`src/rtl/onehot_encoder_pipe_pkg.sv`:
```
// Shared types and constants for the one-hot encoder pipeline.
// The default widths here are used by the top level and its consumers.
package onehot_encoder_pipe_pkg;

  localparam int DEF_SEL_W = 3;
  localparam int DEF_CNT_W = 8;

  typedef enum logic [1:0] {
    ST_EMPTY = 2'd0,
    ST_ONE   = 2'd1,
    ST_TWO   = 2'd2
  } state_e;

  // Encode result at the default index width.
  typedef struct packed {
    logic [DEF_SEL_W-1:0] idx;
    logic                 zero;
    logic                 multi;
  } enc_res_t;

endpackage

```
`src/rtl/onehot_encoder_pipe_prio_enc.sv`:
```
// Combinational 2^N -> N priority encoder; the highest set bit wins.
// Also reports empty and multi-hot vectors.
module onehot_prio_enc #(
  parameter int SEL_W = 3,
  localparam int IN_W = 1 << SEL_W
) (
  input  logic [IN_W-1:0]  i_vec,
  output logic [SEL_W-1:0] o_idx,
  output logic             o_zero,
  output logic             o_multi
);

  logic w_seen;

  // Upward scan: each later set bit overwrites the index, so the top one sticks.
  always_comb begin
    o_idx   = '0;
    o_multi = 1'b0;
    w_seen  = 1'b0;
    for (int i = 0; i < IN_W; i++) begin
      if (i_vec[i]) begin
        o_multi = o_multi | w_seen;
        w_seen  = 1'b1;
        o_idx   = SEL_W'(i);
      end
    end
    o_zero = ~w_seen;
  end

endmodule

```
`src/rtl/onehot_encoder_pipe.sv`:
```
// Registered one-hot-to-binary encoder behind a 2-entry skid buffer,
// with saturating delivered-word and error counters.
module onehot_encoder_pipe
  import onehot_encoder_pipe_pkg::*;
#(
  parameter int SEL_W = DEF_SEL_W,
  parameter int CNT_W = DEF_CNT_W,
  localparam int IN_W = 1 << SEL_W
) (
  input  logic             clk,
  input  logic             reset,
  input  logic             in_valid,
  output logic             in_ready,
  input  logic [IN_W-1:0]  in_vec,
  output logic             out_valid,
  input  logic             out_ready,
  output logic [SEL_W-1:0] out_idx,
  output logic             out_zero,
  output logic             out_multi,
  output logic [CNT_W-1:0] cnt_words,
  output logic [CNT_W-1:0] cnt_errs
);

  typedef struct packed {
    logic [SEL_W-1:0] idx;
    logic             zero;
    logic             multi;
  } res_t;

  state_e           r_state;
  res_t             r_out;
  res_t             r_skid;
  logic [CNT_W-1:0] r_cnt_words;
  logic [CNT_W-1:0] r_cnt_errs;

  res_t w_enc;
  logic w_in_xfer;
  logic w_out_xfer;

  // Encoding happens before storage, so both entries hold finished results.
  onehot_prio_enc #(.SEL_W(SEL_W)) u_enc (
    .i_vec   (in_vec),
    .o_idx   (w_enc.idx),
    .o_zero  (w_enc.zero),
    .o_multi (w_enc.multi)
  );

  // Ready depends only on held state, never on out_ready.
  assign in_ready   = ~reset & (r_state != ST_TWO);
  assign out_valid  = (r_state != ST_EMPTY);
  assign w_in_xfer  = in_valid & in_ready;
  assign w_out_xfer = out_valid & out_ready;

  assign out_idx   = r_out.idx;
  assign out_zero  = r_out.zero;
  assign out_multi = r_out.multi;
  assign cnt_words = r_cnt_words;
  assign cnt_errs  = r_cnt_errs;

  always_ff @(posedge clk) begin
    if (reset) begin
      r_state     <= ST_EMPTY;
      r_out       <= '0;
      r_skid      <= '0;
      r_cnt_words <= '0;
      r_cnt_errs  <= '0;
    end else begin
      if (w_out_xfer) begin
        if (r_cnt_words != '1)
          r_cnt_words <= r_cnt_words + CNT_W'(1);
        if ((r_out.zero | r_out.multi) && (r_cnt_errs != '1))
          r_cnt_errs <= r_cnt_errs + CNT_W'(1);
      end

      case (r_state)
        ST_EMPTY: begin
          if (w_in_xfer) begin
            r_out   <= w_enc;
            r_state <= ST_ONE;
          end
        end
        ST_ONE: begin
          if (w_in_xfer && w_out_xfer) begin
            r_out <= w_enc;
          end else if (w_in_xfer) begin
            r_skid  <= w_enc;
            r_state <= ST_TWO;
          end else if (w_out_xfer) begin
            r_state <= ST_EMPTY;
          end
        end
        ST_TWO: begin
          if (w_out_xfer) begin
            r_out   <= r_skid;
            r_state <= ST_ONE;
          end
        end
        default: r_state <= ST_EMPTY;
      endcase
    end
  end

endmodule

```
`config.mk`:
```
export PLATFORM = ihp-sg13g2
export DESIGN_NAME = onehot_encoder_pipe
export DESIGN_NICKNAME = d
export VERILOG_FILES = /design/src/rtl/onehot_encoder_pipe_pkg.sv /design/src/rtl/onehot_encoder_pipe_prio_enc.sv /design/src/rtl/onehot_encoder_pipe.sv
export SDC_FILE = /design/constraint.sdc
export NUM_CORES = 1
export LEC_CHECK = 0
export BUFFER_PORTS_ARGS = -buffer_cell sg13g2_buf_2
export CORE_UTILIZATION = 30
export CTS_CLUSTER_DIAMETER = 40
export DETAILED_ROUTE_END_ITERATION = 6
export PLACE_DENSITY = 0.6
export SYNTH_ARGS = -nofsm -noshare
export SYNTH_HDL_FRONTEND = slang
export SYNTH_SLANG_ARGS = --single-unit
```
`constraint.sdc`:
```
create_clock -name clk -period 2.8 [get_ports clk]
set_input_delay 0.84 -clock clk [delete_from_list [all_inputs] [get_ports clk]]
set_output_delay 0.84 -clock clk [all_outputs]
set_load 0.01 [all_outputs]
```
==> impl_metrics.toml <==
[floorplan]
start_util = 0.3151
die_area_mm2 = 0.01785
placementRows = 25
ios = 35
nWellTaps = 0
die_x_um = 133.6
coreArea_mm2 = 0.009253
fp.dieH_um = 133.6

[timing]
tightest_slew_ps = 367.3
drv_fanout = 0
timing.hold.ws_ps = 299.2
finClkSkew_ps = 2.281
finalSetupTns_ps = 0
slew_headroom = 0.8535
final.min_clock_period_ps = 1938
fin_crit_sh = 0.6920
finalMaxSlewViolations = 0
setup_slack_ps = 862.4
hold_viol = 0
setup_viol = 0
rsz0062_at_grt = "false"
fmax_mhz = 516.1

[synthesis]
synth_area_per_cell_um2 = 15.43
synth_cells = 189
yosys_warnings = 1
synthTopCellsByArea = "dfrbpq_1 (47%), nor2_1 (6.2%), nor3_1 (5.6%), xnor2_1 (5.0%), nand2_1 (3.7%)"
synth_top_area_share = 0.4704
ys_ff_latch = 28
synth_seq_area_share = 0.4704
synth_top_area_cell = "dfrbpq_1"
synth_top_flop_cell = "dfrbpq_1"
netlist_area_mm2 = 0.002916
synth_cell_types = 28

[worst_hold_path]
min_from = "out_idx[2]"
hp-class = "reg -> reg"
whs_endpoint = "out_idx[2]"
hold_depth = 2

[pwr]
leakage_uw = 0.3706
peakVddDrop_mv = 1.135
power_density_mw_per_mm2 = 220.3

[cts]
clk_pin_slew_ps = 50
post_cts_resized = 0
cts_tree = "built"
htreeDepth = 2
cts_setup_buffers = 0
root_buffer = "buf_4"
numCtsBuffers = 5
ctsHoldBuffers = 0
cts_sinks = 28
insertion_delay_ps = 190
clk_path_buf_depth = 2

[finish]
antenna_cells = 0
nFillCells = 608
areaGrowthSynthToFinish_pct = 18.67
most-common-layout-cells = "buf_2 (34), dfrbpq_1 (28), tiehi (28), nor2_1 (25), nor3_1 (18)"
drive_gt1_frac = 0.1725
finalNetCount = 269
layout_commonest_cell = "buf_2"

[outcome]
status = "complete, no violations"

[place]
gp_congestion = 0.5396
io_buffers = 34
place_ws_ps = 850.9
hpwlAfterDp_mm = 3.928

[grt]
antenna_found_initial = 0
grt_pass1_wl_mm = 8.222
grt_pass1_vias = 1365
overflow = 0
grt_util_all_layers = 0.04062
grt_max_degree = 9

[critical_path]
r2r_start = "r_state[1]"
rr_worst_depth = 5
worstSetupEndpointType = "primary output"
slowest_delay_ps = 100
path_class = "in -> out"
critPathMaxFanout = 7
crit_arrival_ps = 1100
crit_chain = "buf_2 > nor2_1 > buf_2"
worst_setup_path_start_kind = "input pin"
r2r_slack_ps = 1600
crit_family = "buffers and inverters"
crit_slowest_cell = "buf_2"
worstPathRequired_ps = 1960
crit_buf_inv = 2
startpoint = "reset"
crit_top_cell = "buf_2"
r2r_end = "out_zero"

[drt]
drc = 0
wl_per_cell_um = 19.44
drtAntennaViolNets = 0
vias_per_cell = 5.180
routed-via-count = 1321
dr.pass1.iters = 4
drt_iter0_drc = 76
wirelength_mm = 4.957

[job]
cap_violations = 0
## kinds of logic (layout without fill, tap and decap cells)
group | Yosys count | in the layout | share of synthesized area
XOR/XNOR | 10 | 10 | 0.04978
other | 1 | 28 | 0.002489
multiplexers | 5 | 5 | 0.03111
buffers and inverters | 20 | 59 | 0.05227
AND/OR/NAND/NOR | 99 | 99 | 0.3093
AO/OA/AOI/OAI | 26 | 26 | 0.08462
flip-flops | 28 | 28 | 0.4704
## cells in the mapped netlist (3+ instances only)
cell type  instances
buf_1              4
nand2b_1           9
or2_1              4
nor3_1            18
nor2b_1            8
o21ai_1           12
mux2_1             5
xnor2_1           10
a21oi_1           11
dfrbpq_1          28
and2_1             3
nand2_1           15
inv_1             14
nor4_1             3
nor2_1            25
and4_1             3
## power by group
group	internal, µW	switching, µW	total, µW
combinational	23.9	32.0	55.9
clock	66.2	84.3	151
sequential	550	5.13	555
## through the flow
stage          total power, µW  instance area (µm²)  std cells    util
4_1_cts                  770.5                 3460        255  0.3739
3_5_place_dp             619.4                 3387        250  0.3661
3_3_place_gp             618.8                 3387        250  0.3661
5_1_grt                  791.4                 3460        255  0.3739
2_1_floorplan            597.2                 3112        216       -
6_report                 762.2                 3460        255  0.3739
## how the worst max path moves through the flow
stage                     cells after the start        to
after floorplan                               3  in_ready
after global placement                        3  in_ready
after detailed placement                      3  in_ready
after CTS                                     3  in_ready
after global routing                          3  in_ready
final                                         3  in_ready
## tightest hold or removal path: stages (launching register included)
cell      delay (ps)
dfrbpq_1         180
nand2_1           40
a21oi_1           50
## per-layer routing
metal | routed length, µm | GRT usage | share of wire
Metal2 | 2710 | 0.09755 | 0.55
Metal3 | 2229 | 0.06816 | 0.45
Metal4 | 17 | 0 | 0.0034
Metal5 | 0 | 0 | 0
## layout make-up
cell class / count / area, µm² / area share
tie: 28 / 203.2 / 0.05873
timing repair buffer: 40 / 352.0 / 0.1017
multi-input combinational: 140 / 1384 / 0.4001
inverter: 14 / 76.20 / 0.02202
clock buffer: 5 / 72.58 / 0.02098
sequential: 28 / 1372 / 0.3964
## flip-flops by register name, indices dropped and copies added, names as in the netlist
| name | flops |
|---|---|
| cnt_words | 8 |
| cnt_errs | 8 |
| out_idx | 3 |
| r_skid | 5 |
| out_zero | 1 |
| r_state | 2 |
| out_multi | 1 |
Note: power is estimated with default switching activity, not from simulation.
